This run uses the IHP SG13G2 PDK with a modified .lib file. The gates' delay, capacitance and power values were changed, so the results differ from those of the original IHP SG13G2. The other PDK files (.lef, .gds, wire RC) are unchanged.

[config.mk]
export PLATFORM = ihp-sg13g2
export DESIGN_NAME = seq_alu
export DESIGN_NICKNAME = d
export VERILOG_FILES = /design/src/rtl/alu_pkg.sv /design/src/rtl/alu_shift_serial.sv /design/src/rtl/seq_alu.sv
export SDC_FILE = /design/constraint.sdc
export NUM_CORES = 1
export LEC_CHECK = 0
export BUFFER_PORTS_ARGS = -buffer_cell sg13g2_buf_2
export CORE_ASPECT_RATIO = 1.75
export CORE_MARGIN = 30
export CORE_UTILIZATION = 50
export DETAILED_ROUTE_END_ITERATION = 12
export GPL_TIMING_DRIVEN = 0
export HOLD_SLACK_MARGIN = 0.02
export LIB_FILES = /design/modified/sg13g2_stdcell_typ_1p20V_25C.lib
export PLACE_DENSITY = 0.69
export SYNTH_ARGS = -nofsm -noshare
export SYNTH_HDL_FRONTEND = slang
export SYNTH_HIERARCHICAL = 1
export SYNTH_SLANG_ARGS = --single-unit
[constraint.sdc]
create_clock -name clk -period 4.82 [get_ports clk]
set_clock_uncertainty 0.1 [all_clocks]
set_input_delay 1.205 -clock clk [delete_from_list [all_inputs] [get_ports clk]]
set_output_delay 1.205 -clock clk [all_outputs]
set_load 0.03 [all_outputs]
[src/rtl/alu_pkg.sv]
// Shared ALU opcodes and execute-unit FSM encoding.
// The opcode values are also consumed by the ALU control decoder.
package alu_pkg;

  localparam logic [3:0] ALU_AND  = 4'b0000;
  localparam logic [3:0] ALU_OR   = 4'b0001;
  localparam logic [3:0] ALU_ADD  = 4'b0010;
  localparam logic [3:0] ALU_XOR  = 4'b0011;
  localparam logic [3:0] ALU_SLL  = 4'b0100;
  localparam logic [3:0] ALU_SRL  = 4'b0101;
  localparam logic [3:0] ALU_SUB  = 4'b0110;
  localparam logic [3:0] ALU_SLT  = 4'b0111;
  localparam logic [3:0] ALU_SLTU = 4'b1000;
  localparam logic [3:0] ALU_SRA  = 4'b1001;

  typedef enum logic [1:0] {
    ST_IDLE  = 2'd0,
    ST_SHIFT = 2'd1,
    ST_DONE  = 2'd2
  } state_e;

  typedef enum logic [1:0] {
    SH_LL = 2'd0,
    SH_RL = 2'd1,
    SH_RA = 2'd2
  } shift_kind_e;

  function automatic logic is_shift(input logic [3:0] ctl);
    return (ctl == ALU_SLL) || (ctl == ALU_SRL) || (ctl == ALU_SRA);
  endfunction

  function automatic shift_kind_e shift_kind(input logic [3:0] ctl);
    shift_kind_e k;
    case (ctl)
      ALU_SRL: k = SH_RL;
      ALU_SRA: k = SH_RA;
      default: k = SH_LL;
    endcase
    return k;
  endfunction

endpackage

[src/rtl/alu_shift_serial.sv]
// Serial one-bit-per-cycle shifter: loads source and amount, then shifts until the counter hits zero.
// shift_done pulses in the last shift cycle while shift_nxt carries the final value.
module alu_shift_serial
  import alu_pkg::*;
#(
  parameter int XLEN    = 32,
  parameter int SHAMT_W = 5
) (
  input  logic               clk,
  input  logic               rst,
  input  logic               load,
  input  shift_kind_e        kind,
  input  logic [XLEN-1:0]    src,
  input  logic [SHAMT_W-1:0] shamt,
  output logic               shift_done,
  output logic [XLEN-1:0]    shift_nxt
);

  logic [XLEN-1:0]    sr_q,   sr_d;
  logic [SHAMT_W-1:0] cnt_q,  cnt_d;
  shift_kind_e        kind_q, kind_d;
  logic               fill_q, fill_d;
  logic               fill_bit;

  always_comb begin
    fill_bit = (kind_q == SH_RA) ? fill_q : 1'b0;
    if (kind_q == SH_LL) begin
      shift_nxt = {sr_q[XLEN-2:0], 1'b0};
    end else begin
      shift_nxt = {fill_bit, sr_q[XLEN-1:1]};
    end
  end

  always_comb begin
    sr_d   = sr_q;
    cnt_d  = cnt_q;
    kind_d = kind_q;
    fill_d = fill_q;
    if (load) begin
      sr_d   = src;
      cnt_d  = shamt;
      kind_d = kind;
      // Sign fill is captured once so SRA never depends on later operand changes.
      fill_d = src[XLEN-1];
    end else if (cnt_q != '0) begin
      sr_d  = shift_nxt;
      cnt_d = cnt_q - SHAMT_W'(1);
    end
  end

  assign shift_done = !load && (cnt_q == SHAMT_W'(1));

  always_ff @(posedge clk) begin
    if (rst) begin
      sr_q   <= '0;
      cnt_q  <= '0;
      kind_q <= SH_LL;
      fill_q <= 1'b0;
    end else begin
      sr_q   <= sr_d;
      cnt_q  <= cnt_d;
      kind_q <= kind_d;
      fill_q <= fill_d;
    end
  end

endmodule

[src/rtl/seq_alu.sv]
// Multi-cycle execute unit: 1-cycle logic/arith ops, serial shifts (n+1 cycles), registered result and zero.
// Result is held in DONE for any length of out_ready backpressure; new requests only accepted in IDLE.
module seq_alu
  import alu_pkg::*;
#(
  parameter int XLEN    = 32,
  parameter int SHAMT_W = 5
) (
  input  logic            clk,
  input  logic            rst,
  input  logic            in_valid,
  output logic            in_ready,
  input  logic [3:0]      alu_ctl,
  input  logic [XLEN-1:0] op_a,
  input  logic [XLEN-1:0] op_b,
  output logic            out_valid,
  input  logic            out_ready,
  output logic [XLEN-1:0] result,
  output logic            zero
);

  state_e             state_q, state_d;
  logic [XLEN-1:0]    result_q, result_d;
  logic               zero_q, zero_d;
  logic [XLEN-1:0]    alu_res;
  logic [SHAMT_W-1:0] shamt;
  logic               accept;
  logic               op_is_shift;
  logic               shift_load;
  logic               shift_done;
  logic [XLEN-1:0]    shift_nxt;

  assign shamt       = op_b[SHAMT_W-1:0];
  assign accept      = (state_q == ST_IDLE) && in_valid;
  assign op_is_shift = is_shift(alu_ctl);
  assign shift_load  = accept && op_is_shift && (shamt != '0);

  alu_shift_serial #(
    .XLEN    (XLEN),
    .SHAMT_W (SHAMT_W)
  ) u_shift (
    .clk        (clk),
    .rst        (rst),
    .load       (shift_load),
    .kind       (shift_kind(alu_ctl)),
    .src        (op_a),
    .shamt      (shamt),
    .shift_done (shift_done),
    .shift_nxt  (shift_nxt)
  );

  always_comb begin
    case (alu_ctl)
      ALU_AND:  alu_res = op_a & op_b;
      ALU_OR:   alu_res = op_a | op_b;
      ALU_XOR:  alu_res = op_a ^ op_b;
      ALU_SUB:  alu_res = op_a - op_b;
      ALU_SLT:  alu_res = {{(XLEN-1){1'b0}}, ($signed(op_a) < $signed(op_b))};
      ALU_SLTU: alu_res = {{(XLEN-1){1'b0}}, (op_a < op_b)};
      default:  alu_res = op_a + op_b;
    endcase
  end

  // Next-state logic.
  always_comb begin
    state_d = state_q;
    case (state_q)
      ST_IDLE: begin
        if (in_valid) begin
          state_d = shift_load ? ST_SHIFT : ST_DONE;
        end
      end
      ST_SHIFT: begin
        if (shift_done) begin
          state_d = ST_DONE;
        end
      end
      ST_DONE: begin
        if (out_ready) begin
          state_d = ST_IDLE;
        end
      end
      default: state_d = ST_IDLE;
    endcase
  end

  // Result capture: only on accept of a non-serial op or on the final shift step.
  always_comb begin
    result_d = result_q;
    zero_d   = zero_q;
    if (accept && !shift_load) begin
      result_d = op_is_shift ? op_a : alu_res;
      zero_d   = (result_d == '0);
    end else if ((state_q == ST_SHIFT) && shift_done) begin
      result_d = shift_nxt;
      zero_d   = (result_d == '0);
    end
  end

  // Output logic.
  always_comb begin
    in_ready  = (state_q == ST_IDLE);
    out_valid = (state_q == ST_DONE);
    result    = result_q;
    zero      = zero_q;
  end

  always_ff @(posedge clk) begin
    if (rst) begin
      state_q  <= ST_IDLE;
      result_q <= '0;
      zero_q   <= 1'b1;
    end else begin
      state_q  <= state_d;
      result_q <= result_d;
      zero_q   <= zero_d;
    end
  end

endmodule

[ihp-sg13g2_excerpts/config.mk]
# Excerpt of ihp-sg13g2/config.mk
# A value set with ?= is a default, which the design's own settings replace.
export DONT_USE_CELLS += \
sg13g2_lgcp_1 \
sg13g2_sighold \
sg13g2_slgcp_1 \
sg13g2_dfrbp_2
export CORE_MARGIN ?= 17.5
export PLACE_DENSITY ?= 0.65
export MIN_ROUTING_LAYER    ?= Metal2
export MAX_ROUTING_LAYER    ?= Metal5
[ihp-sg13g2_excerpts/tech.lef]
# Excerpt of ihp-sg13g2/lef/sg13g2_tech.lef
LAYER Metal2
  TYPE ROUTING ;
  DIRECTION VERTICAL ;
  PITCH 0.48 ;
  WIDTH 0.20 ;
END Metal2
LAYER Metal3
  TYPE ROUTING ;
  DIRECTION HORIZONTAL ;
  PITCH 0.42 ;
  WIDTH 0.20 ;
END Metal3
LAYER Metal4
  TYPE ROUTING ;
  DIRECTION VERTICAL ;
  PITCH 0.48 ;
  WIDTH 0.20 ;
END Metal4
LAYER Metal5
  TYPE ROUTING ;
  DIRECTION HORIZONTAL ;
  PITCH 0.42 ;
  WIDTH 0.20 ;
END Metal5
# Excerpt of ihp-sg13g2/lef/sg13g2_stdcell.lef
SITE CoreSite
  CLASS CORE ;
  SIZE 0.48 BY 3.78 ;
END CoreSite
[ihp-sg13g2_excerpts/setRC.tcl]
# Excerpt of ihp-sg13g2/setRC.tcl
# kohm/um and pF/um, for estimates until the routed wires are extracted.
set_layer_rc -layer Metal2 -resistance 2.53519E-03 -capacitance 1.69121E-04
set_layer_rc -layer Metal3 -resistance 1.54329E-03 -capacitance 1.82832E-04
set_layer_rc -layer Metal4 -resistance 6.31424E-04 -capacitance 1.66454E-04
set_layer_rc -layer Metal5 -resistance 6.84051E-04 -capacitance 8.57431E-05
set_wire_rc -signal -resistance 2.07259E-03 -capacitance 1.73072E-04
set_wire_rc -clock -resistance 2.48603E-03 -capacitance 1.44812E-04
[ihp-sg13g2_excerpts/modified/cells.lib]
/* Modified .lib (not the original IHP SG13G2 values) */
/* Excerpt of the modified library that the flow read. Cells: for some kinds of gate, the type with
   the most total area after synthesis of run 1. It also covers part of the worst setup path after
   layout of run 1. Delay tables are given for some arcs of that path, cut to the rows and columns
   near its slews and loads. The other tables are samples, cut to their first index points. Other
   cells, attributes and tables are omitted. */
/* /design/modified/sg13g2_stdcell_typ_1p20V_25C.lib (modified) */
library (sg13g2_stdcell_typ_1p20V_25C) {
  delay_model : table_lookup;
  capacitive_load_unit (1,pf);
  leakage_power_unit : "1pW";
  time_unit : "1ns";
  voltage_unit : "1V";
  nom_voltage : 1.2;
  power_lut_template (POWER_7x7ds1) {
    variable_1 : input_transition_time;
    variable_2 : total_output_net_capacitance;
  }
  lu_table_template (TIMING_DELAY_7x7ds1) {
    variable_1 : input_net_transition;
    variable_2 : total_output_net_capacitance;
  }
  power_lut_template (passive_POWER_7x1ds1) {
    variable_1 : input_transition_time;
  }
  cell (sg13g2_a21oi_1) {
    area : 9.072;
    cell_leakage_power : 50.3699;
    pin (Y) {
      direction : "output";
      function : "!((A1*A2)+B1)";
      max_capacitance : 0.3;
      timing () {
        related_pin : "A1";
        timing_sense : negative_unate;
        timing_type : combinational;
        cell_fall (TIMING_DELAY_7x7ds1) {
          index_1 ("0.0186, 0.0966");
          index_2 ("0.0234, 0.039, 0.0648");
          values ( \
            "0.115478, 0.170541, 0.261363", \
            "0.151607, 0.207166, 0.297962" \
          );
        }
      }
    }
    pin (A1) {
      direction : "input";
      capacitance : 0.00283308;
    }
    pin (A2) {
      direction : "input";
      capacitance : 0.00286652;
    }
    pin (B1) {
      direction : "input";
      capacitance : 0.00270559;
    }
  }
  cell (sg13g2_and2_1) {
    area : 9.072;
    cell_leakage_power : 105.96;
    pin (X) {
      direction : "output";
      function : "(A*B)";
      max_capacitance : 0.3;
    }
    pin (A) {
      direction : "input";
      capacitance : 0.00231373;
    }
    pin (B) {
      direction : "input";
      capacitance : 0.00230787;
    }
  }
  cell (sg13g2_and3_1) {
    area : 12.7008;
    pin (X) {
      direction : "output";
      function : "(A*B*C)";
      max_capacitance : 0.3;
      timing () {
        related_pin : "B";
        timing_sense : positive_unate;
        timing_type : combinational;
        cell_rise (TIMING_DELAY_7x7ds1) {
          index_1 ("0.0186, 0.0966");
          index_2 ("0.001, 0.0234, 0.039");
          values ( \
            "0.0535166, 0.0942689, 0.118086", \
            "0.0700817, 0.111223, 0.13506" \
          );
        }
      }
    }
    pin (A) {
      direction : "input";
      capacitance : 0.00230751;
    }
    pin (B) {
      direction : "input";
      capacitance : 0.00228811;
    }
    pin (C) {
      direction : "input";
      capacitance : 0.00229546;
    }
  }
  cell (sg13g2_buf_1) {
    area : 7.2576;
    cell_leakage_power : 66.1902;
    pin (X) {
      direction : "output";
      function : "A";
      max_capacitance : 0.3;
      timing () {
        related_pin : "A";
        timing_sense : positive_unate;
        timing_type : combinational;
        cell_fall (TIMING_DELAY_7x7ds1) {
          index_1 ("0.0186, 0.0966");
          index_2 ("0.0234, 0.039, 0.0648");
          values ( \
            "0.0625768, 0.0828089, 0.116097", \
            "0.0824389, 0.102709, 0.136024" \
          );
        }
      }
    }
    pin (A) {
      direction : "input";
      capacitance : 0.00276134;
    }
  }
  cell (sg13g2_dfrbpq_1) {
    area : 48.9888;
    cell_leakage_power : 255.258;
    pin (Q) {
      direction : "output";
      function : "IQ";
      max_capacitance : 0.3;
      timing () {
        related_pin : "CLK";
        timing_sense : non_unate;
        timing_type : rising_edge;
        cell_rise (TIMING_DELAY_7x7ds1) {
          index_1 ("0.0186, 0.0966");
          index_2 ("0.001, 0.0234, 0.039");
          values ( \
            "0.118797, 0.168383, 0.201303", \
            "0.147351, 0.197374, 0.230382" \
          );
        }
      }
    }
    pin (CLK) {
      direction : "input";
      capacitance : 0.00301895;
      internal_power () {
        rise_power (passive_POWER_7x1ds1) {
          index_1 ("0.0186, 0.0966, 0.174");
          values ( \
            "0.00729089, 0.00703593, 0.00705335" \
          );
        }
      }
    }
    pin (D) {
      direction : "input";
      capacitance : 0.00154739;
    }
    pin (RESET_B) {
      direction : "input";
      capacitance : 0.00554446;
    }
    ff (IQ,IQN) {
      clear : "RESET_B'";
      clocked_on : "CLK";
      next_state : "D";
    }
  }
  cell (sg13g2_inv_1) {
    area : 5.4432;
    cell_leakage_power : 29.6115;
    pin (Y) {
      direction : "output";
      function : "!(A)";
      max_capacitance : 0.3;
      timing () {
        related_pin : "A";
        timing_sense : negative_unate;
        timing_type : combinational;
        cell_fall (TIMING_DELAY_7x7ds1) {
          index_1 ("0.0186, 0.0966, 0.174, 0.3294");
          index_2 ("0.001, 0.0234, 0.039");
          values ( \
            "0.0121291, 0.0440104, 0.0650309", \
            "0.0242074, 0.0718885, 0.094844", \
            "0.0307481, 0.092656, 0.119665", \
            "0.0390205, 0.123732, 0.158574" \
          );
        }
      }
    }
    pin (A) {
      direction : "input";
      capacitance : 0.00266673;
    }
  }
  cell (sg13g2_mux2_1) {
    area : 18.144;
    cell_leakage_power : 147.803;
    pin (X) {
      direction : "output";
      function : "(!S*A0)+(S*A1)";
      max_capacitance : 0.3;
      timing () {
        related_pin : "A0";
        timing_sense : positive_unate;
        timing_type : combinational;
        cell_rise (TIMING_DELAY_7x7ds1) {
          index_1 ("0.0186, 0.0966");
          index_2 ("0.001, 0.0234, 0.039");
          values ( \
            "0.0536561, 0.101618, 0.131766", \
            "0.0777754, 0.125964, 0.156177" \
          );
        }
      }
    }
    pin (A0) {
      direction : "input";
      capacitance : 0.00314202;
    }
    pin (A1) {
      direction : "input";
      capacitance : 0.00325961;
    }
    pin (S) {
      direction : "input";
      capacitance : 0.00570685;
    }
  }
  cell (sg13g2_nand2_1) {
    area : 7.2576;
    cell_leakage_power : 37.373;
    pin (Y) {
      direction : "output";
      function : "!(A*B)";
      max_capacitance : 0.3;
    }
    pin (A) {
      direction : "input";
      capacitance : 0.00366513;
    }
    pin (B) {
      direction : "input";
      capacitance : 0.00378221;
    }
  }
  cell (sg13g2_nand2b_1) {
    area : 9.072;
    pin (Y) {
      direction : "output";
      function : "!(!A_N*B)";
      max_capacitance : 0.3;
      timing () {
        related_pin : "B";
        timing_sense : negative_unate;
        timing_type : combinational;
        cell_rise (TIMING_DELAY_7x7ds1) {
          index_1 ("0.174, 0.3294, 0.6408");
          index_2 ("0.001, 0.0234");
          values ( \
            "0.0648497, 0.165109", \
            "0.0829637, 0.218342", \
            "0.105307, 0.296035" \
          );
        }
      }
    }
    pin (A_N) {
      direction : "input";
      capacitance : 0.00284757;
    }
    pin (B) {
      direction : "input";
      capacitance : 0.00384222;
    }
  }
  cell (sg13g2_nor2_1) {
    area : 7.2576;
    cell_leakage_power : 49.7541;
    pin (Y) {
      direction : "output";
      function : "!(A+B)";
      max_capacitance : 0.3;
      internal_power () {
        related_pin : "B";
        rise_power (POWER_7x7ds1) {
          index_1 ("0.0186, 0.0966");
          index_2 ("0.001, 0.0234, 0.039");
          values ( \
            "0.00120234, 0.00142722, 0.00142857", \
            "0.00115744, 0.00129088, 0.00131" \
          );
        }
      }
    }
    pin (A) {
      direction : "input";
      capacitance : 0.00291905;
    }
    pin (B) {
      direction : "input";
      capacitance : 0.0028023;
    }
  }
  cell (sg13g2_nor4_1) {
    area : 10.8864;
    pin (Y) {
      direction : "output";
      function : "!(A+B+C+D)";
      max_capacitance : 0.3;
      timing () {
        related_pin : "D";
        timing_sense : negative_unate;
        timing_type : combinational;
        cell_rise (TIMING_DELAY_7x7ds1) {
          index_1 ("0.0966, 0.174, 0.3294, 0.6408");
          index_2 ("0.001, 0.0234");
          values ( \
            "0.089996, 0.34419", \
            "0.107853, 0.369666", \
            "0.133695, 0.423878", \
            "0.17106, 0.520539" \
          );
        }
      }
    }
    pin (A) {
      direction : "input";
      capacitance : 0.00286728;
    }
    pin (B) {
      direction : "input";
      capacitance : 0.00288288;
    }
    pin (C) {
      direction : "input";
      capacitance : 0.00285344;
    }
    pin (D) {
      direction : "input";
      capacitance : 0.00271929;
    }
  }
  cell (sg13g2_o21ai_1) {
    area : 9.072;
    cell_leakage_power : 49.3896;
    pin (Y) {
      direction : "output";
      function : "!((A1+A2)*B1)";
      max_capacitance : 0.3;
      timing () {
        related_pin : "A1";
        timing_sense : negative_unate;
        timing_type : combinational;
        cell_rise (TIMING_DELAY_7x7ds1) {
          index_1 ("0.0966, 0.174, 0.3294");
          index_2 ("0.001, 0.0234, 0.039");
          values ( \
            "0.0924879, 0.248351, 0.352762", \
            "0.110467, 0.275252, 0.380045", \
            "0.135975, 0.324485, 0.433678" \
          );
        }
      }
      internal_power () {
        related_pin : "B1";
        rise_power (POWER_7x7ds1) {
          index_1 ("0.0186, 0.0966");
          index_2 ("0.001, 0.0234, 0.039");
          values ( \
            "0.00163983, 0.00213711, 0.00212973", \
            "0.00149133, 0.00190857, 0.0019463" \
          );
        }
      }
    }
    pin (A1) {
      direction : "input";
      capacitance : 0.00306811;
    }
    pin (A2) {
      direction : "input";
      capacitance : 0.00303995;
    }
    pin (B1) {
      direction : "input";
      capacitance : 0.00292076;
    }
  }
  cell (sg13g2_or3_1) {
    area : 12.7008;
    cell_leakage_power : 87.7846;
    pin (X) {
      direction : "output";
      function : "(A+B+C)";
      max_capacitance : 0.3;
    }
    pin (A) {
      direction : "input";
      capacitance : 0.00228292;
    }
    pin (B) {
      direction : "input";
      capacitance : 0.00222431;
    }
    pin (C) {
      direction : "input";
      capacitance : 0.00211471;
    }
  }
  cell (sg13g2_or4_1) {
    area : 14.5152;
    pin (X) {
      direction : "output";
      function : "(A+B+C+D)";
      max_capacitance : 0.3;
      timing () {
        related_pin : "D";
        timing_sense : positive_unate;
        timing_type : combinational;
        cell_rise (TIMING_DELAY_7x7ds1) {
          index_1 ("0.0966, 0.174");
          index_2 ("0.001, 0.0234, 0.039");
          values ( \
            "0.0529454, 0.090655, 0.115095", \
            "0.0660408, 0.104542, 0.128926" \
          );
        }
      }
    }
    pin (A) {
      direction : "input";
      capacitance : 0.00227731;
    }
    pin (B) {
      direction : "input";
      capacitance : 0.00219749;
    }
    pin (C) {
      direction : "input";
      capacitance : 0.00216866;
    }
    pin (D) {
      direction : "input";
      capacitance : 0.00209642;
    }
  }
  cell (sg13g2_tiehi) {
    area : 7.2576;
    cell_leakage_power : 41.2269;
    pin (L_HI) {
      direction : "output";
      function : "1";
    }
  }
  cell (sg13g2_xnor2_1) {
    area : 14.5152;
    cell_leakage_power : 132.442;
    pin (Y) {
      direction : "output";
      function : "!(A^B)";
      max_capacitance : 0.3;
      timing () {
        related_pin : "A";
        timing_sense : non_unate;
        timing_type : combinational;
        cell_rise (TIMING_DELAY_7x7ds1) {
          index_1 ("0.0186, 0.0966");
          index_2 ("0.001, 0.0234, 0.039");
          values ( \
            "0.0467806, 0.160317, 0.237658", \
            "0.0704665, 0.187981, 0.265636" \
          );
        }
      }
    }
    pin (A) {
      direction : "input";
      capacitance : 0.00680237;
    }
    pin (B) {
      direction : "input";
      capacitance : 0.00615686;
    }
  }
}
Results with the modified .lib:
* Use of the excerpt's cells after synthesis of run 1 *
cells by type
  library cell                   number  area (µm²)
  dfrbpq_1                       75      3674.2
  o21ai_1                        177     1605.7
  nor2_1                         192     1393.5
  a21oi_1                        146     1324.5
  nand2_1                        159     1154.0
  mux2_1                         51      925.3
  buf_1                          104     754.8
  xnor2_1                        41      595.1
  or3_1                          34      431.8
  nor4_1                         34      370.1
  nand2b_1                       39      353.8
  inv_1                          52      283.0
  and2_1                         22      199.6
  and3_1                         9       114.3
  or4_1                          6       87.1
  tiehi                          2       14.5
  types not in the excerpt (29)  402     4806.3
  total                          1545    18087.7

* Slew, load and delay along the final worst setup path of run 1 *
Extracted parasitics: loads include the wires, and delays are computed at the effective capacitance, not at the whole load.

launch
  kind = input to register
  input arrival = 1.2050 ns

arc by arc
  library cell      arc      edges         input wire delay (ns)  slew at the input (ns)  output load (pF)  cell delay (ns)  output arrival (ns)
  buf_1             A to X   rise to rise  0.0002                 0.0003                  0.0244            0.0636           1.2688
  buf_1             A to X   rise to rise  0.0002                 0.0612                  0.0584            0.1338           1.4027
  nor2b_1           A to Y   rise to fall  0.0005                 0.1405                  0.0032            0.0549           1.4581
  buf_1             A to X   fall to fall  0.0000                 0.0368                  0.0459            0.0958           1.5539
  nand2_1           B to Y   fall to rise  0.0006                 0.0850                  0.0107            0.0807           1.6352
  a21oi_1           A1 to Y  rise to fall  0.0000                 0.0638                  0.0450            0.2124           1.8476
  nand2b_1          B to Y   fall to rise  0.0009                 0.2310                  0.0153            0.1436           1.9921
  inv_1             A to Y   rise to fall  0.0003                 0.1120                  0.0042            0.0328           2.0252
  nand2_1           B to Y   fall to rise  0.0000                 0.0217                  0.0072            0.0443           2.0695
  nor3_1            C to Y   rise to fall  0.0000                 0.0404                  0.0049            0.0378           2.1073
  buf_1             A to X   fall to fall  0.0000                 0.0398                  0.0269            0.0721           2.1795
  buf_1             A to X   fall to fall  0.0002                 0.0520                  0.0601            0.1171           2.2968
  [... 3 more ...]  -        -             -                      -                       -                 -                -
  and3_1            C to X   rise to rise  0.0000                 0.0455                  0.0138            0.0843           2.6321
  and3_1            C to X   rise to rise  0.0002                 0.0395                  0.0031            0.0636           2.6959
  buf_1             A to X   rise to rise  0.0000                 0.0179                  0.0515            0.1110           2.8069
  or4_1             D to X   rise to rise  0.0014                 0.1239                  0.0065            0.0668           2.8752
  nand2_1           B to Y   rise to fall  0.0001                 0.0230                  0.0050            0.0520           2.9273
  nor4_1            C to Y   fall to rise  0.0000                 0.0681                  0.0053            0.1547           3.0820
  nand3_1           C to Y   rise to fall  0.0000                 0.1449                  0.0223            0.2280           3.3101
  nor4_1            D to Y   fall to rise  0.0007                 0.2349                  0.0042            0.1570           3.4678
  and4_2            C to X   rise to rise  0.0000                 0.1474                  0.0030            0.1149           3.5828
  and3_1            B to X   rise to rise  0.0000                 0.0284                  0.0053            0.0634           3.6462
  nand4_1           A to Y   rise to fall  0.0000                 0.0234                  0.0079            0.1119           3.7581
  o21ai_1           A1 to Y  fall to rise  0.0001                 0.1255                  0.0059            0.1343           3.8925

at the end point
  arrival time = 3.8926 ns
  data required time = 4.7723 ns
  slack = 0.8798 ns

Results with the modified .lib:
==> results.ini, run 1 <==
[outcome]
status=completed

[finish]
layout_commonest_cell=buf_1
layout_common_cells=buf_1, nor2_1, o21ai_1, nand2_1, a21oi_1
nets=1902
area_growth_pct=15.7
layout-drive-gt1-share_pct=9.77
antennaDiodeCount=0
utilization_pct=58.4

[setup_path]
crit_path_max_fanout=8
timing.rr.end=zero
crit_path_start_kind=input pin
endpoint_kind=register
r2r_cells=18
path_class=in -> reg
worstPathRequired_ps=4770
worstReg2RegStart=state_q[0]
setup.reg_to_reg.worst_slack_ps=2590
worst_ep_arrival_time_ps=3890

[synth]
syn_inst=1545
synth.distinct_cells=45
ys_seq_area_share_pct=20.3
synth_ff_type=dfrbpq_1
synth_warnings=4
syn_avg_cell_area_um2=11.7
ys_ff_latch=75
syn_area_mm2=0.0181

[global_route]
top_usage_layer=Metal2
metal4_usage_pct=3.46
grt_max_degree=9
grt_util_metal2_pct=33.0
overflow=0
grt_pass1_vias=11544
use_metal3_pct=15.2
grtUsageTotal_pct=12.3
grt_pass1_wl_um=87300
antenna_found_initial=0

[floorplan]
chipWidth_um=204
dieArea_mm2=0.0635
pin_count=107
initial_core_util_pct=50.5
rows=66
die_h_um=312
tap_cells=0
coreArea_mm2=0.0358

[power]
powerDensity_mw_per_mm2=104
vdd_drop_max_v=0.00433
total_power_mw=2.18
leakagePower_nw=671

[worst_hold_path]
hold_depth=1
hold_end=state_q[0]
hold_path.class=reg -> reg
min-delay-start=state_q[1]

[drt]
post-route-drc-count=0
drt_wl_total_um=60400
ant_nets=0
dr_total_vias=13007
drt-pass1-iter-count=7
wire_per_inst_um=32.9
via_per_inst=7.10
drt_iter0_drc=1506

[sta]
max_slew_margin_pct=83.0
min_period_ps=3940
fin_setup_tns_ps=0
drv_fanout=0
slew_violations=0
tightest_slew_ps=427
finalCritPeriodShare_pct=81.7
hold_viol_final=0
max_freq_ghz=0.254
setup_ws_ps=880
setup_violations=0
fin_hold_ws_ps=120
rsz0062_at_grt=no

[placement]
place_ws_ps=784
port_buffers=85
gp_congestion=0.573
detailedPlacementHpwl_um=51400

[clock_network]
clock_latency_ps=160
cts_hold_buf=0
clockBufferDepth=3
cts_tree=done
h-tree-depth=4
cts_setup_buffers=0
path_clk_slew_ps=10
clock_sink_count=75
cts_resized=0
cts_made_buffers=25
cts-root-buf=buf_8

[job]
max_cap_viol_count=0

-- report_power, final --
| group | internal (mW) | switching, mW | total, mW |
|---|---|---|---|
| logic | 0.280 | 0.653 | 0.933 |
| registers | 0.631 | 0.0424 | 0.674 |
| clock network | 0.323 | 0.250 | 0.573 |
-- metal layers --
metal | up-vias | wire (µm) | part of all wire [%]
Metal1 | 5993 | - | -
Metal2 | 6008 | 27700 | 46
Metal3 | 988 | 21700 | 36
Metal4 | 18 | 10900 | 18
Metal5 | - | 89 | 0.15
-- worst max-delay path by stage --
stage	start	end	slack, ps
floorplan	op_b[13]	zero	1610
global route	alu_ctl[2]	zero	710
finish	alu_ctl[2]	zero	880
detailed placement	alu_ctl[2]	zero	780
global placement	op_a[0]	zero	960
CTS	alu_ctl[2]	zero	940
-- synth_stat cells (all sizes together) (33+ instances only) --
| cell type | number | area [µm²] |
|---|---|---|
| nor2 | 193 | 1400 |
| o21ai | 177 | 1610 |
| nand2 | 160 | 1160 |
| a21oi | 148 | 1350 |
| buf | 137 | 1330 |
| dfrbpq | 75 | 3670 |
| inv | 54 | 298 |
| mux2 | 53 | 965 |
| a22oi | 50 | 542 |
| nor3 | 46 | 425 |
| xnor2 | 41 | 595 |
| nand2b | 40 | 368 |
| nor4 | 38 | 457 |
| or2 | 38 | 359 |
| or3 | 38 | 490 |
| nand3 | 36 | 327 |
| nand3b | 33 | 419 |
-- state kept, by name, indices dropped and copies added, names as in the netlist --
signal          cells
result             32
state_q             2
u_shift/cnt_q       5
u_shift/fill_q      1
u_shift/kind_q      2
u_shift/sr_q       32
zero                1
-- cells by family after synthesis --
kind of cell / share of synthesized area, %
buffers and inverters: 8.99
DFF: 20.3
other: 0.0802
and+or+nand+nor: 35.7
AOI/OAI and AO/OA: 23.8
muxes: 5.34
xor gates and xnor gates: 5.78
-- worst max-delay path, cell delays in order --
cell	delay (ps)
buf_1	60
buf_1	130
nor2b_1	50
buf_1	100
nand2_1	80
a21oi_1	210
nand2b_1	140
inv_1	30
nand2_1	40
nor3_1	40
buf_1	70
buf_1	120
buf_1	80
buf_1	100
nor2_1	70
and3_1	80
and3_1	60
buf_1	110
or4_1	70
nand2_1	50
nor4_1	150
nand3_1	230
nor4_1	160
and4_2	110
and3_1	60
nand4_1	110
o21ai_1	130
-- area by class of cell --
type / instances / area (µm²)
clock buffer: 30 / 809
multi-input combinational: 1277 / 12800
sequential: 75 / 3670
tie: 75 / 544
timing repair buffer: 185 / 1500
fill: 2181 / 14900
buffer: 137 / 1330
inverter: 54 / 298
-- through the flow --
step,instance area [µm²],instances
2_1_floorplan,18600,1618
3_3_place_gp,19400,1703
3_5_place_dp,20100,1803
4_1_cts,20900,1833
5_1_grt,20900,1833
6_report,20900,1833
Note: power is estimated with default switching activity, not from simulation.
==> inputs of run 2 (changes only) <==
Settings changed: PLACE_DENSITY 0.69 to 0.71.
Clock period 4.82 ns to 3.2 ns, I/O delays scaled along.
Results with the modified .lib:
==> results.ini, run 2 (synthesized netlist as in run 1, its figures left out) <==
[finish]
layout-drive-gt1-share_pct=10.9
antennaDiodeCount=0
area_growth_pct=17.5
layout_commonest_cell=buf_1
nets=1933
layout_common_cells=buf_1, nor2_1, o21ai_1, nand2_1, a21oi_1

[sta]
fin_hold_ws_ps=118
rsz0062_at_grt=no
max_slew_margin_pct=83.5
setup_violations=0
hold_viol_final=0
max_freq_ghz=0.325
min_period_ps=3070
finalCritPeriodShare_pct=96.1
setup_ws_ps=126
slew_violations=0
tightest_slew_ps=414
drv_fanout=0

[floorplan]
rows=66
tap_cells=0
die_h_um=312
chipWidth_um=204
pin_count=107
initial_core_util_pct=50.5
coreArea_mm2=0.0358
dieArea_mm2=0.0635

[global_route]
antenna_found_initial=0
overflow=0
grtUsageTotal_pct=12.3
grt_pass1_vias=11609
grt_pass1_wl_um=87100
grt_max_degree=9

[placement]
detailedPlacementHpwl_um=51200
gp_congestion=0.561
port_buffers=85
place_ws_ps=-419

[setup_path]
setup.reg_to_reg.worst_slack_ps=1140
cp-startpoint=op_b[7]
endpoint_kind=register
path_class=in -> reg
worstPathRequired_ps=3150
worst_ep_arrival_time_ps=3030
r2r_cells=17
timing.rr.end=zero
crit_path_start_kind=input pin
worstReg2RegStart=state_q[0]
crit_path_max_fanout=8

[power]
internal-power_mw=1.87
pwr-share-seq_pct=30.8
p_comb_share_pct=43.1
p_clk_share_pct=26.1
sw_frac_of_total_pct=43.3
powerDensity_mw_per_mm2=155
leakagePower_nw=658
vdd_drop_max_v=0.00336
p_switching_mw=1.43

[drt]
drt-pass1-iter-count=5
wire_per_inst_um=32.6
post-route-drc-count=0
drt_iter0_drc=1399
drt_wl_total_um=60800
via_per_inst=7.07
ant_nets=0
dr_total_vias=13182

[clock_network]
cts_made_buffers=25
clock_latency_ps=160
cts_tree=done
h-tree-depth=4
cts_hold_buf=0
path_clk_slew_ps=20
clock_sink_count=75
clockBufferDepth=3
cts-root-buf=buf_8

[job]
max_cap_viol_count=0

[worst_hold_path]
hold_depth=1
hold_end=state_q[0]
min-delay-start=state_q[1]
hold_path.class=reg -> reg

[outcome]
status=completed

## run 2: cell count changes in the layout (fill, tap and decap cells not counted)
cell,delta
a21oi_1,-4
a21oi_2,+4
and3_1,-1
and3_2,+1
buf_1,+17
buf_2,+13
buf_4,+1
nand2_1,-2
nand2_2,+2
nor3_1,-1
nor3_2,+1
nor4_1,-3
nor4_2,+3
## run 2: metrics by stage
stage / TNS, ps / cells / util [%] / power (mW) / instance area [µm²]
floorplan: 0 / 1618 / - / 1.89 / 18600
global placement: -483 / 1703 / 54.2 / 2.28 / 19400
detailed placement: -1790 / 1803 / 56.2 / 2.38 / 20100
CTS: 0 / 1841 / 58.8 / 3.25 / 21000
global route: 0 / 1864 / 59.3 / 3.47 / 21300
finish: 0 / 1864 / 59.3 / 3.30 / 21300
## run 2: worst max path at each step
stage / endpoint / cells past startpoint
finish: zero / 20
global route: zero / 20
CTS: zero / 18
detailed placement: zero / 27
global placement: zero / 16
floorplan: zero / 16
## run 2: timing repair
item,CTS,global route
gates resized for setup,8,7
pin swaps,5,17
setup buffers,8,24
endpoints found under the setup margin,1,2
## run 2: routing by layer
layer / wire (µm) / global-route usage (%)
Metal2: 28000 / 32.6
Metal3: 21500 / 14.9
Metal4: 11300 / 3.91
Metal5: 41 / 0
## run 2: layout make-up
type | count | area [µm²]
fillers | 2163 | 14600
multi-input cells | 1277 | 12800
flip-flops and latches | 75 | 3670
repair buffers | 217 | 1760
plain buffers | 136 | 1320
clock buffers | 30 | 809
tie cells | 75 | 544
inverters | 54 | 298
## run 2: power groups by stage
stage	Clock, mW	Combinational (mW)	Sequential [mW]
floorplan	0	0.861	1.03
detailed placement	0	1.36	1.02
CTS	0.860	1.37	1.01
global route	0.902	1.54	1.02
finish	0.859	1.42	1.02
global placement	0	1.27	1.01
## run 2: worst max-delay path, cell delays in order
cell and delay (ps):
buf_2 40, buf_1 100, xor2_1 220, nand3_1 180, a221oi_1 210, or2_2 80, o21ai_1 60, buf_2 60
buf_1 40, nand3_1 40, buf_2 60, a21o_1 80, nand3_1 140, nor4_1 140, o21ai_1 130, a21o_1 120
nor3_1 160, and3_1 90, nand4_1 140, o21ai_1 120
